This design was run with a modified .lib file in place of the original IHP SG13G2 PDK's. Gate delays, capacitances and power were changed (see the excerpt below), so these are not the results of the original IHP SG13G2. The PDK's .lef, .gds and wire RC files are unchanged.

**config.mk**
```make
export PLATFORM = ihp-sg13g2
export DESIGN_NAME = cpu_sequencer
export DESIGN_NICKNAME = d
export VERILOG_FILES = /design/src/rtl/cpu_pkg.sv /design/src/rtl/fetch_timeout_counter.sv /design/src/rtl/cpu_sequencer.sv
export SDC_FILE = /design/constraint.sdc
export NUM_CORES = 1
export LEC_CHECK = 0
export BUFFER_PORTS_ARGS = -buffer_cell sg13g2_buf_2
export CAP_MARGIN = 15
export CORE_MARGIN = 25
export CORE_UTILIZATION = 40
export CTS_CLUSTER_DIAMETER = 30
export DETAILED_ROUTE_END_ITERATION = 10
export GPL_ROUTABILITY_DRIVEN = 0
export LIB_FILES = /design/modified/sg13g2_stdcell_typ_1p20V_25C.lib
export PLACE_DENSITY = 0.66
export RECOVER_POWER = 25
export SYNTH_ARGS = -nofsm -noshare
export SYNTH_HDL_FRONTEND = slang
export SYNTH_SLANG_ARGS = --single-unit
```
**constraint.sdc**
```tcl
create_clock -name clk -period 0.85 [get_ports clk]
set_clock_uncertainty 0.1 [all_clocks]
set_input_delay 0.17 -clock clk [delete_from_list [all_inputs] [get_ports clk]]
set_output_delay 0.17 -clock clk [all_outputs]
set_load 0.01 [all_outputs]
```
**src/rtl/cpu_pkg.sv**
```systemverilog
// Shared definitions for the 6-bit core sequencer.
// Contents:
//   - FSM state encodings (IDLE, FETCH, DECODE, EXEC, HALT)
//   - instruction class constants and field positions
//   - decode_cls(): maps an instruction word to its execution class
//   - instr_reg():  extracts the register field of an instruction word
package cpu_pkg;

    // FSM state encodings
    localparam logic [2:0] ST_IDLE   = 3'd0;
    localparam logic [2:0] ST_FETCH  = 3'd1;
    localparam logic [2:0] ST_DECODE = 3'd2;
    localparam logic [2:0] ST_EXEC   = 3'd3;
    localparam logic [2:0] ST_HALT   = 3'd4;

    // Instruction group values selecting the execution class
    localparam logic [3:0] CLS_ALU_MAX = 4'd6;
    localparam logic [3:0] CLS_STORE   = 4'd7;
    localparam logic [3:0] CLS_HALT    = 4'd15;

    // Instruction field positions
    localparam int unsigned INSTR_GRP_MSB = 5;
    localparam int unsigned INSTR_GRP_LSB = 2;
    localparam int unsigned INSTR_REG_MSB = 1;
    localparam int unsigned INSTR_REG_LSB = 0;

    // Width of the fetch timeout counter; holds ACK_TIMEOUT up to 255
    localparam int unsigned TMO_WIDTH = 8;

    typedef enum logic [1:0] {
        ClsAlu,
        ClsStore,
        ClsNop,
        ClsHalt
    } instr_cls_e;

    function automatic instr_cls_e decode_cls(input logic [5:0] instr);
        logic [3:0] grp;
        grp = instr[INSTR_GRP_MSB:INSTR_GRP_LSB];
        if (grp <= CLS_ALU_MAX) begin
            return ClsAlu;
        end else if (grp == CLS_STORE) begin
            return ClsStore;
        end else if (grp == CLS_HALT) begin
            return ClsHalt;
        end
        return ClsNop;
    endfunction

    function automatic logic [1:0] instr_reg(input logic [5:0] instr);
        return instr[INSTR_REG_MSB:INSTR_REG_LSB];
    endfunction

endpackage

```
**src/rtl/fetch_timeout_counter.sv**
```systemverilog
// Loadable up-counter with clear/enable and an expiry flag, used to bound
// bus handshake waits.
// Ports:
//   clk, rst_n   clock, asynchronous active-low reset
//   clr_i        clear count to zero (highest priority)
//   en_i         increment by one
//   load_i       load load_val_i (priority below clear, above enable)
//   load_val_i   value to load
//   limit_i      expiry limit
//   expired_o    high in an enabled cycle whose increment reaches limit_i,
//                so the owner can react in that same cycle
module fetch_timeout_counter #(
    parameter int unsigned Width = 8
) (
    input  logic             clk,
    input  logic             rst_n,
    input  logic             clr_i,
    input  logic             en_i,
    input  logic             load_i,
    input  logic [Width-1:0] load_val_i,
    input  logic [Width-1:0] limit_i,
    output logic             expired_o
);

    logic [Width-1:0] count_q, count_d;
    logic [Width-1:0] count_inc;

    assign count_inc = count_q + Width'(1);

    always_comb begin
        count_d = count_q;
        if (clr_i) begin
            count_d = '0;
        end else if (load_i) begin
            count_d = load_val_i;
        end else if (en_i) begin
            count_d = count_inc;
        end
    end

    assign expired_o = en_i && !clr_i && !load_i && (count_inc == limit_i);

    always_ff @(posedge clk or negedge rst_n) begin
        if (!rst_n) begin
            count_q <= '0;
        end else begin
            count_q <= count_d;
        end
    end

endmodule

```
**src/rtl/cpu_sequencer.sv**
```systemverilog
// Fetch/decode/execute controller for the 6-bit core. Owns the program
// counter, fetches over a req/ack handshake, holds the instruction register
// and emits one-cycle commit strobes in EXEC.
// Ports:
//   clk, rst_n        clock, asynchronous active-low reset
//   run_i             level: execute continuously
//   step_i            pulse: execute one instruction (honoured only in IDLE)
//   imem_req_o        fetch request (high exactly while in FETCH)
//   imem_addr_o       fetch address (= pc)
//   imem_rdata_i      instruction word, valid with imem_ack_i
//   imem_ack_i        fetch acknowledge
//   instr_o           instruction register
//   aku_strobe_o      accumulator commit pulse (ALU class, EXEC only)
//   reg_we_strobe_o   register-file write qualifier (store class, EXEC only)
//   pc_o              program counter
//   busy_o            high in FETCH/DECODE/EXEC
//   halted_o          high in HALT
//   fault_o           sticky fetch-timeout flag
module cpu_sequencer #(
    parameter int unsigned         PC_WIDTH    = 8,
    parameter int unsigned         ACK_TIMEOUT = 15,
    parameter logic [PC_WIDTH-1:0] RESET_PC    = '0
) (
    input  logic                clk,
    input  logic                rst_n,
    input  logic                run_i,
    input  logic                step_i,
    output logic                imem_req_o,
    output logic [PC_WIDTH-1:0] imem_addr_o,
    input  logic [5:0]          imem_rdata_i,
    input  logic                imem_ack_i,
    output logic [5:0]          instr_o,
    output logic                aku_strobe_o,
    output logic                reg_we_strobe_o,
    output logic [PC_WIDTH-1:0] pc_o,
    output logic                busy_o,
    output logic                halted_o,
    output logic                fault_o
);

    import cpu_pkg::*;

    logic [2:0]          state_q, state_d;
    logic [PC_WIDTH-1:0] pc_q, pc_d;
    logic [5:0]          instr_q, instr_d;
    logic                fault_q, fault_d;

    logic       in_fetch;
    logic       tmo_expired;
    instr_cls_e cls;

    assign in_fetch = (state_q == ST_FETCH);
    assign cls      = decode_cls(instr_q);

    // Counts wait cycles of the current fetch; cleared outside FETCH and on ack.
    fetch_timeout_counter #(
        .Width(TMO_WIDTH)
    ) u_fetch_timeout_counter (
        .clk       (clk),
        .rst_n     (rst_n),
        .clr_i     (!in_fetch || imem_ack_i),
        .en_i      (in_fetch && !imem_ack_i),
        .load_i    (1'b0),
        .load_val_i('0),
        .limit_i   (TMO_WIDTH'(ACK_TIMEOUT)),
        .expired_o (tmo_expired)
    );

    always_comb begin
        state_d = state_q;
        pc_d    = pc_q;
        instr_d = instr_q;
        fault_d = fault_q;
        case (state_q)
            ST_IDLE: begin
                if (run_i || step_i) begin
                    state_d = ST_FETCH;
                end
            end
            ST_FETCH: begin
                if (imem_ack_i) begin
                    instr_d = imem_rdata_i;
                    pc_d    = pc_q + PC_WIDTH'(1);
                    state_d = ST_DECODE;
                end else if (tmo_expired) begin
                    fault_d = 1'b1;
                    state_d = ST_HALT;
                end
            end
            ST_DECODE: begin
                state_d = ST_EXEC;
            end
            ST_EXEC: begin
                if (cls == ClsHalt) begin
                    state_d = ST_HALT;
                end else if (run_i) begin
                    state_d = ST_FETCH;
                end else begin
                    state_d = ST_IDLE;
                end
            end
            ST_HALT: begin
                state_d = ST_HALT;
            end
            default: begin
                state_d = ST_IDLE;
            end
        endcase
    end

    always_ff @(posedge clk or negedge rst_n) begin
        if (!rst_n) begin
            state_q <= ST_IDLE;
            pc_q    <= RESET_PC;
            instr_q <= 6'b0;
            fault_q <= 1'b0;
        end else begin
            state_q <= state_d;
            pc_q    <= pc_d;
            instr_q <= instr_d;
            fault_q <= fault_d;
        end
    end

    // Outputs are decoded from registered state only, so reset drops req at once.
    assign imem_req_o      = in_fetch;
    assign imem_addr_o     = pc_q;
    assign instr_o         = instr_q;
    assign pc_o            = pc_q;
    assign aku_strobe_o    = (state_q == ST_EXEC) && (cls == ClsAlu);
    assign reg_we_strobe_o = (state_q == ST_EXEC) && (cls == ClsStore);
    assign busy_o          = (state_q == ST_FETCH) || (state_q == ST_DECODE)
                          || (state_q == ST_EXEC);
    assign halted_o        = (state_q == ST_HALT);
    assign fault_o         = fault_q;

endmodule

```
**ihp-sg13g2_excerpts/config.mk**
```make
# Excerpt of ihp-sg13g2/config.mk
# A value set with ?= is a default, which the design's own settings replace.
export DONT_USE_CELLS += \
sg13g2_lgcp_1 \
sg13g2_sighold \
sg13g2_slgcp_1 \
sg13g2_dfrbp_2
export CORE_MARGIN ?= 17.5
export PLACE_DENSITY ?= 0.65
export MIN_ROUTING_LAYER    ?= Metal2
export MAX_ROUTING_LAYER    ?= Metal5
```
**ihp-sg13g2_excerpts/tech.lef**
```lef
# Excerpt of ihp-sg13g2/lef/sg13g2_tech.lef
LAYER Metal2
  TYPE ROUTING ;
  DIRECTION VERTICAL ;
  PITCH 0.48 ;
  WIDTH 0.20 ;
END Metal2
LAYER Metal3
  TYPE ROUTING ;
  DIRECTION HORIZONTAL ;
  PITCH 0.42 ;
  WIDTH 0.20 ;
END Metal3
LAYER Metal4
  TYPE ROUTING ;
  DIRECTION VERTICAL ;
  PITCH 0.48 ;
  WIDTH 0.20 ;
END Metal4
LAYER Metal5
  TYPE ROUTING ;
  DIRECTION HORIZONTAL ;
  PITCH 0.42 ;
  WIDTH 0.20 ;
END Metal5
# Excerpt of ihp-sg13g2/lef/sg13g2_stdcell.lef
SITE CoreSite
  CLASS CORE ;
  SIZE 0.48 BY 3.78 ;
END CoreSite
```
**ihp-sg13g2_excerpts/setRC.tcl**
```tcl
# Excerpt of ihp-sg13g2/setRC.tcl
# Resistance in kohm and capacitance in pF, per um of wire. Final timing uses extracted values instead.
set_layer_rc -layer Metal2 -resistance 2.53519E-03 -capacitance 1.69121E-04
set_layer_rc -layer Metal3 -resistance 1.54329E-03 -capacitance 1.82832E-04
set_layer_rc -layer Metal4 -resistance 6.31424E-04 -capacitance 1.66454E-04
set_layer_rc -layer Metal5 -resistance 6.84051E-04 -capacitance 8.57431E-05
set_wire_rc -signal -resistance 2.07259E-03 -capacitance 1.73072E-04
set_wire_rc -clock -resistance 2.48603E-03 -capacitance 1.44812E-04
```
**ihp-sg13g2_excerpts/modified/cells.lib**
```liberty
/* modified .lib: these are not the original PDK's values */
/* Excerpt of the modified library that the flow read. Cells: for some kinds of gate, the type with
   the most total area after synthesis of the first run. It also covers part of the worst setup path
   after synthesis of the first run. Some of that path's arcs have their delay table, with only the
   index points near the path's slews and loads. Where several tables fit an arc's edges, the
   slowest sets its delay; tables that set no delay on this path are left out. Further tables are
   examples, with their first few index points only. Everything else is left out. */
/* /design/modified/sg13g2_stdcell_typ_1p20V_25C.lib (modified) */
library (sg13g2_stdcell_typ_1p20V_25C) {
  delay_model : table_lookup;
  capacitive_load_unit (1,pf);
  leakage_power_unit : "1pW";
  time_unit : "1ns";
  voltage_unit : "1V";
  input_threshold_pct_fall : 50;
  input_threshold_pct_rise : 50;
  nom_voltage : 1.2;
  output_threshold_pct_fall : 50;
  output_threshold_pct_rise : 50;
  slew_lower_threshold_pct_fall : 20;
  slew_lower_threshold_pct_rise : 20;
  slew_upper_threshold_pct_fall : 80;
  slew_upper_threshold_pct_rise : 80;
  power_lut_template (POWER_7x7ds1) {
    variable_1 : input_transition_time;
    variable_2 : total_output_net_capacitance;
  }
  lu_table_template (TIMING_DELAY_7x7ds1) {
    variable_1 : input_net_transition;
    variable_2 : total_output_net_capacitance;
  }
  power_lut_template (passive_POWER_7x1ds1) {
    variable_1 : input_transition_time;
  }
  cell (sg13g2_a21oi_1) {
    area : 9.072;
    cell_leakage_power : 89.2921;
    pin (Y) {
      direction : "output";
      function : "!((A1*A2)+B1)";
      max_capacitance : 0.3;
      timing () {
        related_pin : "A1";
        timing_sense : negative_unate;
        timing_type : combinational;
        cell_rise (TIMING_DELAY_7x7ds1) {
          index_1 ("0.0186, 0.0966, 0.174");
          index_2 ("0.001, 0.0234");
          values ( \
            "0.0342444, 0.130453", \
            "0.0530329, 0.154148", \
            "0.0633177, 0.17407" \
          );
        }
      }
    }
    pin (A1) {
      direction : "input";
      capacitance : 0.00210974;
    }
    pin (A2) {
      direction : "input";
      capacitance : 0.00213464;
    }
    pin (B1) {
      direction : "input";
      capacitance : 0.0020148;
    }
  }
  cell (sg13g2_and4_1) {
    area : 14.5152;
    cell_leakage_power : 156.466;
    pin (X) {
      direction : "output";
      function : "(A*B*C*D)";
      max_capacitance : 0.3;
      timing () {
        related_pin : "A";
        timing_sense : positive_unate;
        timing_type : combinational;
        cell_rise (TIMING_DELAY_7x7ds1) {
          index_1 ("0.0186, 0.0966, 0.174");
          index_2 ("0.001, 0.0234, 0.039");
          values ( \
            "0.0944399, 0.163219, 0.201041", \
            "0.119404, 0.188753, 0.226507", \
            "0.139793, 0.209903, 0.247909" \
          );
        }
      }
    }
    pin (A) {
      direction : "input";
      capacitance : 0.00165884;
    }
    pin (B) {
      direction : "input";
      capacitance : 0.00174705;
    }
    pin (C) {
      direction : "input";
      capacitance : 0.00174383;
    }
    pin (D) {
      direction : "input";
      capacitance : 0.0017494;
    }
  }
  cell (sg13g2_buf_1) {
    area : 7.2576;
    cell_leakage_power : 67.2934;
    pin (X) {
      direction : "output";
      function : "A";
      max_capacitance : 0.3;
      timing () {
        related_pin : "A";
        timing_sense : positive_unate;
        timing_type : combinational;
        cell_rise (TIMING_DELAY_7x7ds1) {
          index_1 ("0.0186, 0.0966");
          index_2 ("0.001, 0.0234, 0.039");
          values ( \
            "0.0367787, 0.0853331, 0.117579", \
            "0.061401, 0.110429, 0.142727" \
          );
        }
      }
    }
    pin (A) {
      direction : "input";
      capacitance : 0.00199178;
    }
  }
  cell (sg13g2_dfrbpq_1) {
    area : 48.9888;
    cell_leakage_power : 357.361;
    pin (Q) {
      direction : "output";
      function : "IQ";
      max_capacitance : 0.3;
      timing () {
        related_pin : "CLK";
        timing_sense : non_unate;
        timing_type : rising_edge;
        cell_rise (TIMING_DELAY_7x7ds1) {
          index_1 ("0.0186, 0.0966");
          index_2 ("0.0234, 0.039");
          values ( \
            "0.206047, 0.246331", \
            "0.241523, 0.281915" \
          );
        }
      }
    }
    pin (CLK) {
      direction : "input";
      capacitance : 0.00193878;
      internal_power () {
        rise_power (passive_POWER_7x1ds1) {
          index_1 ("0.0186, 0.0966, 0.174");
          values ( \
            "0.0079537, 0.00767556, 0.00769457" \
          );
        }
      }
    }
    pin (D) {
      direction : "input";
      capacitance : 0.000993734;
    }
    pin (RESET_B) {
      direction : "input";
      capacitance : 0.00356066;
    }
    ff (IQ,IQN) {
      clear : "RESET_B'";
      clocked_on : "CLK";
      next_state : "D";
    }
  }
  cell (sg13g2_inv_1) {
    area : 5.4432;
    cell_leakage_power : 45.9923;
    pin (Y) {
      direction : "output";
      function : "!(A)";
      max_capacitance : 0.3;
      timing () {
        related_pin : "A";
        timing_sense : negative_unate;
        timing_type : combinational;
        cell_rise (TIMING_DELAY_7x7ds1) {
          index_1 ("0.0186, 0.0966, 0.174");
          index_2 ("0.001, 0.0234, 0.039");
          values ( \
            "0.0123388, 0.0509381, 0.0768822", \
            "0.0239, 0.0764274, 0.103405", \
            "0.0296756, 0.096618, 0.126742" \
          );
        }
      }
    }
    pin (A) {
      direction : "input";
      capacitance : 0.00252336;
    }
  }
  cell (sg13g2_mux2_1) {
    area : 18.144;
    cell_leakage_power : 206.925;
    pin (X) {
      direction : "output";
      function : "(!S*A0)+(S*A1)";
      max_capacitance : 0.3;
      timing () {
        related_pin : "A0";
        timing_sense : positive_unate;
        timing_type : combinational;
        cell_rise (TIMING_DELAY_7x7ds1) {
          index_1 ("0.0186, 0.0966, 0.174");
          index_2 ("0.001, 0.0234");
          values ( \
            "0.06221, 0.117818", \
            "0.0901744, 0.146045", \
            "0.109204, 0.165778" \
          );
        }
      }
      internal_power () {
        related_pin : "S";
        rise_power (POWER_7x7ds1) {
          index_1 ("0.0186, 0.0966, 0.174");
          index_2 ("0.001, 0.0234");
          values ( \
            "0.00453838, 0.00472868", \
            "0.00449272, 0.00467336", \
            "0.00447712, 0.00462236" \
          );
        }
      }
    }
    pin (A0) {
      direction : "input";
      capacitance : 0.00216883;
    }
    pin (A1) {
      direction : "input";
      capacitance : 0.00225;
    }
    pin (S) {
      direction : "input";
      capacitance : 0.00393924;
    }
  }
  cell (sg13g2_nand4_1) {
    area : 10.8864;
    cell_leakage_power : 68.6788;
    pin (Y) {
      direction : "output";
      function : "!(A*B*C*D)";
      max_capacitance : 0.3;
      timing () {
        related_pin : "B";
        timing_sense : negative_unate;
        timing_type : combinational;
        cell_fall (TIMING_DELAY_7x7ds1) {
          index_1 ("0.0186, 0.0966, 0.174");
          index_2 ("0.001, 0.0234");
          values ( \
            "0.061252, 0.21431", \
            "0.0835099, 0.241853", \
            "0.099361, 0.267972" \
          );
        }
      }
    }
    pin (A) {
      direction : "input";
      capacitance : 0.003072;
    }
    pin (B) {
      direction : "input";
      capacitance : 0.00322106;
    }
    pin (C) {
      direction : "input";
      capacitance : 0.0032411;
    }
    pin (D) {
      direction : "input";
      capacitance : 0.00320929;
    }
  }
  cell (sg13g2_nor2_1) {
    area : 7.2576;
    cell_leakage_power : 53.071;
    pin (Y) {
      direction : "output";
      function : "!(A+B)";
      max_capacitance : 0.3;
    }
    pin (A) {
      direction : "input";
      capacitance : 0.00255417;
    }
    pin (B) {
      direction : "input";
      capacitance : 0.00245201;
    }
  }
  cell (sg13g2_nor4_2) {
    area : 21.7728;
    pin (Y) {
      direction : "output";
      function : "!(A+B+C+D)";
      max_capacitance : 0.6;
      timing () {
        related_pin : "D";
        timing_sense : negative_unate;
        timing_type : combinational;
        cell_rise (TIMING_DELAY_7x7ds1) {
          index_1 ("0.0186, 0.0966");
          index_2 ("0.001, 0.0468");
          values ( \
            "0.0541713, 0.295725", \
            "0.0752874, 0.318012" \
          );
        }
      }
    }
    pin (A) {
      direction : "input";
      capacitance : 0.00483746;
    }
    pin (B) {
      direction : "input";
      capacitance : 0.00480241;
    }
    pin (C) {
      direction : "input";
      capacitance : 0.00476453;
    }
    pin (D) {
      direction : "input";
      capacitance : 0.00464853;
    }
  }
  cell (sg13g2_o21ai_1) {
    area : 9.072;
    cell_leakage_power : 98.7792;
    pin (Y) {
      direction : "output";
      function : "!((A1+A2)*B1)";
      max_capacitance : 0.3;
      timing () {
        related_pin : "A1";
        timing_sense : negative_unate;
        timing_type : combinational;
        cell_rise (TIMING_DELAY_7x7ds1) {
          index_1 ("0.0186, 0.0966");
          index_2 ("0.001, 0.0234, 0.039");
          values ( \
            "0.043447, 0.145358, 0.21514", \
            "0.0619764, 0.166421, 0.236387" \
          );
        }
      }
    }
    pin (A1) {
      direction : "input";
      capacitance : 0.00333783;
    }
    pin (A2) {
      direction : "input";
      capacitance : 0.00330719;
    }
    pin (B1) {
      direction : "input";
      capacitance : 0.00317753;
    }
  }
  cell (sg13g2_or2_1) {
    area : 9.072;
    cell_leakage_power : 75.8307;
    pin (X) {
      direction : "output";
      function : "(A+B)";
      max_capacitance : 0.3;
      timing () {
        related_pin : "A";
        timing_sense : positive_unate;
        timing_type : combinational;
        cell_rise (TIMING_DELAY_7x7ds1) {
          index_1 ("0.0186, 0.0966, 0.174");
          index_2 ("0.001, 0.0234");
          values ( \
            "0.040584, 0.0880855", \
            "0.0673419, 0.11522", \
            "0.0845978, 0.133102" \
          );
        }
      }
    }
    pin (A) {
      direction : "input";
      capacitance : 0.00202437;
    }
    pin (B) {
      direction : "input";
      capacitance : 0.00188364;
    }
  }
  cell (sg13g2_xnor2_1) {
    area : 14.5152;
    cell_leakage_power : 169.447;
    pin (Y) {
      direction : "output";
      function : "!(A^B)";
      max_capacitance : 0.3;
      timing () {
        related_pin : "B";
        timing_sense : positive_unate;
        timing_type : combinational;
        when : "A";
        cell_fall (TIMING_DELAY_7x7ds1) {
          index_1 ("0.0186, 0.0966");
          index_2 ("0.001, 0.0234");
          values ( \
            "0.0395669, 0.0897545", \
            "0.0571769, 0.108692" \
          );
        }
      }
      internal_power () {
        related_pin : "B";
        rise_power (POWER_7x7ds1) {
          index_1 ("0.0186, 0.0966");
          index_2 ("0.001, 0.0234, 0.039");
          values ( \
            "0.00413642, 0.00411923, 0.00402539", \
            "0.00396108, 0.00404306, 0.00402314" \
          );
        }
      }
    }
    pin (A) {
      direction : "input";
      capacitance : 0.00607153;
    }
    pin (B) {
      direction : "input";
      capacitance : 0.00549537;
    }
  }
}
```
The following results are with the modified .lib, not the original.
* Use of the excerpt's cells after synthesis of the first run *
cells by type
  cell                           number  area of all instances (sq um)
  dfrbpq_1                       26      1273.7
  xnor2_1                        8       116.1
  mux2_1                         5       90.7
  nor2_1                         12      87.1
  buf_1                          9       65.3
  nand4_1                        6       65.3
  and4_1                         2       29.0
  a21oi_1                        3       27.2
  inv_1                          4       21.8
  nor4_2                         1       21.8
  or2_1                          2       18.1
  o21ai_1                        1       9.1
  types not in the excerpt (12)  36      368.3
  all cells                      115     2193.6

* Cell delays on the worst setup path before layout of the first run *
Ideal clock, no wire load.

launch
  path kind = flip-flop to flip-flop
  clock arrival at the launching flip-flop = 0.0000 ns

arc by arc
  cell      pins      edges         input slew (ns)  fanout  output load (pF)  cell delay (ns)  arrival at the output (ns)
  dfrbpq_1  CLK to Q  rise to rise  0.0000           7       0.0314            0.2183           0.2183
  nand4_1   B to Y    rise to fall  0.1257           1       0.0045            0.1148           0.3330
  nor4_2    D to Y    fall to rise  0.0857           4       0.0156            0.1497           0.4827
  nand4_1   D to Y    rise to fall  0.1694           1       0.0055            0.1399           0.6226
  xnor2_1   B to Y    fall to fall  0.0941           1       0.0010            0.0566           0.6793

at the end point
  arrival time = 0.6793 ns
  required time = 0.6412 ns
  setup slack = -0.0381 ns

The following results are with the modified .lib, not the original.
==> run_results.csv, run 1 <==
group,metric,value,unit
pwr,power_density,1083,nW/µm²
drt,vias,955,
timing,maxSlewHeadroom,91.81,%
worst_setup_path,crit_path_start_kind,"register",
cts,clk_pin_slew_worst_paths,0.03,ns
synth,ys_ff_latch,26,
cts,cts_root_buffer,"buf_4",
timing,max_freq,1.133,GHz
cells_and_area,final_nets,187,
cells_and_area,drive_gt1_share,34.46,%
pwr,p_leak,103.1,nW
run,maxCapViolCount,0,
synth,postSynthCellCount,115,
cts,numCtsBuffers,5,
grt,grt.total_usage,4.041,%
floorplan,die-area,15390,µm²
worst_setup_path,cp.arrival,0.61,ns
synth,syn_area,2194,µm²
cts,clk_latency,0.13,ns
synth,synth_area_leaders,"dfrbpq_1 (58%), xnor2_1 (5.3%), xor2_1 (4.6%)",
synth,synth_cell_types,24,
timing,tns,-0.04783,ns
cts,cts.sinks,26,
drt,routedWlPerCell,24.36,µm
timing,fin_crit,0.8826,ns
synth,synth.yosys.warnings,1,
cells_and_area,num_antenna_cells,0,
timing,finalSetupViolCount,2,
drt,drt-total-wl,4311,µm
worst_setup_path,end_kind,"output pin",
grt,antenna_found_initial,0,
floorplan,initial_core_util,41.59,%
timing,finalMaxSlewViolations,0,
cells_and_area,syn2layout_area_growth,27.71,%
synth,synth_top_cell_by_area,"dfrbpq_1",
worst_setup_path,required,0.58,ns
timing,drv_fanout,0,
pwr,power.total,0.003034,W
cts,htreeDepth,2,
timing,finalHoldViolCount,0,
cts,cts_tree,"done",
cts,hold_buffers,0,
cells_and_area,fin_cells,177,
grt,grt_pass1_vias,1032,
grt,grt_max_degree,9,
timing,hold_ws,0.06264,ns
cts,clockBufferDepth,2,
drt,ant_nets,0,
cells_and_area,fill_cells,318,
placed_design,hpwl,3373,µm
synth,post_synth.cell_area_avg,19.07,µm²
floorplan,ioPinCount,39,
synth,synth-seq-area-share,58.06,%
placed_design,io_buffer_count,38,
drt,drc_errors,0,
drt,first_pass_iters,4,
timing,tightest_slew,0.2053,ns
cells_and_area,mostFrequentLayoutCells,"buf_2 (42), buf_1 (25), dfrbpq_1 (20)",
worst_setup_path,crit_type,"reg2out",
synth,synth_top_area_share,58.06,%
timing,finalCritPeriodShare,103.8,%
cells_and_area,layout_commonest_cell,"buf_2",
floorplan,die_x,124.1,µm
status,status,"finished, violations left",
synth,synthesis.nets,126,
hold_path,hold_class,"in2reg",
drt,dr.first_iter.drc_count,31,
floorplan,die_h,124.1,µm
placed_design,dpl.cell_count,161,
timing,layout_setup_ws,-0.03260,ns
grt,grt_pass1_wl,6753,µm
grt,grt.overflow.total,0,
status,failed_checks,"setup timing",
floorplan,tap_cells,0,
drt,vias_per_cell,5.395,
timing,rsz0062_at_grt,"yes",
floorplan,num_rows,19,
floorplan,design.core.area,5274,µm²
pwr,ir_drop,6.389,mV
worst_setup_path,worst-path-max-fanout,3,
-- through the flow --
stage | cell area [µm²] | util, % | worst slack (ns)
after floorplan | 2199 | - | -0.01908
after global placement | 2618 | 49.64 | -0.009032
after detailed placement | 2618 | 49.64 | -0.02419
after CTS | 2772 | 52.56 | -0.02979
after global routing | 2801 | 53.11 | -0.06671
final | 2801 | 53.11 | -0.03260
-- cell type report --
type	instances	area [µm²]	share of cell area, %
multi-input combinational	74	836.4	29.86
inverter	4	21.77	0.7772
sequential	26	1285	45.86
timing repair buffer	65	564.3	20.14
clock buffer	8	94.35	3.368
-- per-layer routing --
| metal | vias to the layer above | GRT usage [%] | wire (µm) |
|---|---|---|---|
| Metal1 | 524 | - | - |
| Metal4 | 0 | 0 | 68 |
| Metal5 | - | 0 | 0 |
| Metal2 | 420 | 9.982 | 2294 |
| Metal3 | 11 | 6.565 | 1948 |
-- timing repair --
action,4_1_cts,5_1_grt
setup buffers,5,3
setup endpoints to repair,4,23
pin swaps,3,4
resized for setup,7,3
-- cells by family after synthesis --
kind of cell	after synthesis	share of synthesized area, %
xor+xnor	15	9.926
flops	26	58.06
simple gates	49	20.84
compound gates	5	2.233
buf+inv	15	4.797
mux	5	4.136
-- synthesized netlist by cell type --
master,count
dfrbpq_1,26
nor2_1,12
buf_1,9
nand2_1,8
xnor2_1,8
xor2_1,7
nand3_1,6
nand4_1,6
mux2_1,5
inv_1,4
nor3_1,4
a21oi_1,3
and2_1,2
and4_1,2
buf_2,2
nand3b_1,2
or2_1,2
a21o_1,1
nand2b_1,1
nand2b_2,1
nor2b_1,1
nor4_1,1
nor4_2,1
o21ai_1,1
-- power by group --
group          switching, W  internal, W
combinational      0.000582     0.000374
clock              0.000197     0.000159
sequential         0.000171      0.00155
-- sequential cells by signal, summed over array words and instances, names as in the netlist --
name,cells
fault_o,1
imem_addr_o,8
instr_o,6
state_q,3
u_fetch_timeout_counter.count_q,8
-- worst max-delay path, cell delays in order (launching register included) --
cell and delay, ns:
dfrbpq_2 0.18, nor2b_2 0.11, and4_1 0.14, buf_2 0.07
-- path summary, 6_finish.rpt --
| path | from | slack [ns] | end | cells past startpoint |
|---|---|---|---|---|
| setup / recovery | state_q[0] | -0.03 | aku_strobe_o | 3 |
| hold / removal | imem_rdata_i[5] | 0.06 | instr_o[5] | 3 |
| setup reg to reg | u_fetch_timeout_counter.count_q[1] | 0.01 | state_q[2] | 4 |
| hold reg to reg | imem_addr_o[7] | 0.14 | imem_addr_o[7] | 1 |
| max in group asynchronous | rst_n | 0.34 | state_q[2] | 2 |
| min in group asynchronous | rst_n | 0.13 | instr_o[1] | 1 |
Note: power is estimated with default switching activity, not from simulation.
==> inputs of run 2 (changes only) <==
Settings changed: CORE_MARGIN 25 to 22.
The following results are with the modified .lib, not the original.
==> run 2 against run 1 <==
  * The run still ends with setup timing unresolved
  * Total power is 0.51% higher
  * Count of clock-buffer cells in the layout is the same
  * Cell area grew 0.91%
  * First-iteration DRC count grew 58%
  * Worst hold slack got worse by 0.00071 ns
  * Sequential power hardly changed
  * Core utilization is 0.13 points higher
  * Clock power grew 6.7%
  * Sequential share of layout area down 0.28 points
  * Worst setup slack better by 0.013 ns
  * Via count shrank 1.7%
  * Global-route usage is 0.42 points higher
  * Highest routed layer unchanged
==> run_results.csv, run 2 (synthesized netlist as in run 1, its figures left out) <==
group,metric,value,unit
worst_setup_path,crit_path_start_kind,"register",
worst_setup_path,slowest_delay,0.17,ns
worst_setup_path,crit_slowest_cell,"dfrbpq_2",
floorplan,num_rows,19,
cts,numCtsBuffers,5,
status,status,"finished, violations left",
grt,grt_max_degree,9,
worst_setup_path,crit_type,"reg2out",
timing,finalSetupViolCount,4,
cts,clk_latency,0.14,ns
floorplan,design.core.area,5309,µm²
timing,tightest_slew,0.1432,ns
drt,routedWlPerCell,24.50,µm
cells_and_area,fill_cells,316,
cts,clockBufferDepth,2,
floorplan,die_h,118.1,µm
timing,max_freq,1.149,GHz
worst_setup_path,cp.arrival,0.60,ns
drt,vias,939,
grt,grt_pass1_wl,6638,µm
pwr,p_leak,103.9,nW
placed_design,hpwl,3382,µm
worst_setup_path,path_buf_inv,2,
worst_setup_path,cp_top_family,"flip-flops",
cells_and_area,layout_commonest_cell,"buf_2",
cts,cts.sinks,26,
worst_setup_path,required,0.58,ns
drt,metal4WireLength,20,µm
floorplan,initial_core_util,41.32,%
worst_setup_path,worst-path-max-fanout,3,
drt,drc_errors,0,
cells_and_area,seqCellArea,1288,µm²
cts,htreeDepth,2,
worst_setup_path,crit_top_cell,"buf_2",
floorplan,tap_cells,0,
worst_setup_path,end_kind,"output pin",
grt,antenna_found_initial,0,
placed_design,io_buffer_count,38,
timing,finalCritPeriodShare,102.4,%
timing,rsz0062_at_grt,"yes",
cells_and_area,mostFrequentLayoutCells,"buf_2 (44), buf_1 (24), dfrbpq_1 (18)",
timing,finalHoldViolCount,0,
timing,finalMaxSlewViolations,0,
cells_and_area,multi_input_area,847.3,µm²
cells_and_area,final_nets,188,
timing,tns,-0.03926,ns
timing,drv_fanout,0,
grt,grt.total_usage,4.461,%
cells_and_area,utilization,53.25,%
timing,maxSlewHeadroom,94.29,%
cells_and_area,drive_gt1_share,37.08,%
placed_design,pre_cts_ws,-0.02339,ns
timing,fin_crit,0.8700,ns
pwr,ir_drop,10.65,mV
timing,layout_setup_ws,-0.02000,ns
drt,vias_per_cell,5.275,
drt,first_pass_iters,4,
cts,cts_tree,"done",
status,failed_checks,"setup timing",
drt,dr.first_iter.drc_count,49,
run,maxCapViolCount,0,
floorplan,die_x,118.1,µm
cts,clk_pin_slew_worst_paths,0.03,ns
drt,drt-total-wl,4361,µm
drt,ant_nets,0,
cells_and_area,num_antenna_cells,0,
floorplan,die-area,13940,µm²
grt,grt_pass1_vias,1019,
cts,cts_root_buffer,"buf_4",
pwr,power.total,0.003049,W
drt,wl_metal3,1726,µm
floorplan,ioPinCount,39,
worst_setup_path,crit_chain,"buf_2, nor2_1, and2_1, buf_2",
pwr,power_density,1079,nW/µm²
drt,wl_metal2,2615,µm
grt,grt.overflow.total,0,
cells_and_area,syn2layout_area_growth,28.87,%
hold_path,hold_class,"in2reg",
run 2: path summary, 6_finish.rpt:
check                      depth (start not counted)            start  slack (ns)             end
setup reg to reg                                   5   imem_addr_o[3]        0.01  imem_addr_o[4]
max in group asynchronous                          2            rst_n        0.29      instr_o[4]
hold / removal                                     3  imem_rdata_i[5]        0.06      instr_o[5]
setup / recovery                                   4       state_q[0]       -0.02        halted_o
min in group asynchronous                          1            rst_n        0.19      state_q[1]
hold reg to reg                                    1   imem_addr_o[6]        0.15  imem_addr_o[6]
run 2: final cells by class:
type                       instances  share of cell area [%]
inverter                           4                  0.7702
clock buffer                       8                   3.338
timing repair buffer              66                   20.35
multi-input combinational         74                   29.97
sequential                        26                   45.57
run 2: metal layers:
metal / GRT usage (%) / up-vias / part of all wire [%]
Metal1: - / 527 / -
Metal3: 6.384 / 6 / 40
Metal4: 0 / 0 / 0.46
Metal2: 12.21 / 406 / 60
Metal5: 0 / - / 0
run 2: power breakdown:
part / total [W] / internal [W] / switching, W
clock network: 0.000380 / 0.000159 / 0.000221
registers: 0.00172 / 0.00156 / 0.000161
logic: 0.000952 / 0.000380 / 0.000572
run 2: worst register-to-register path, stage delays in order (launching register included):
cell	delay, ns
dfrbpq_1	0.17
nand4_1	0.11
nor4_2	0.16
buf_2	0.09
buf_2	0.05
xor2_1	0.05
run 2: per-stage QoR:
step	std cells	cell area [µm²]	hold WS, ns
after CTS	174	2774	0.05520
final	178	2827	0.06193
after floorplan	115	2199	0.1303
after detailed placement	159	2605	0.1431
after global placement	159	2605	0.1345
after global routing	178	2827	0.05702
run 2: timing repair:
item / 4_1_cts / 5_1_grt
endpoints found under the setup margin: 5 / 19
setup buffers: 7 / 4
hold endpoints to repair: 0 / 0
pin swaps: 4 / 7
gates resized for setup: 7 / 6
hold buffers: 0 / 0
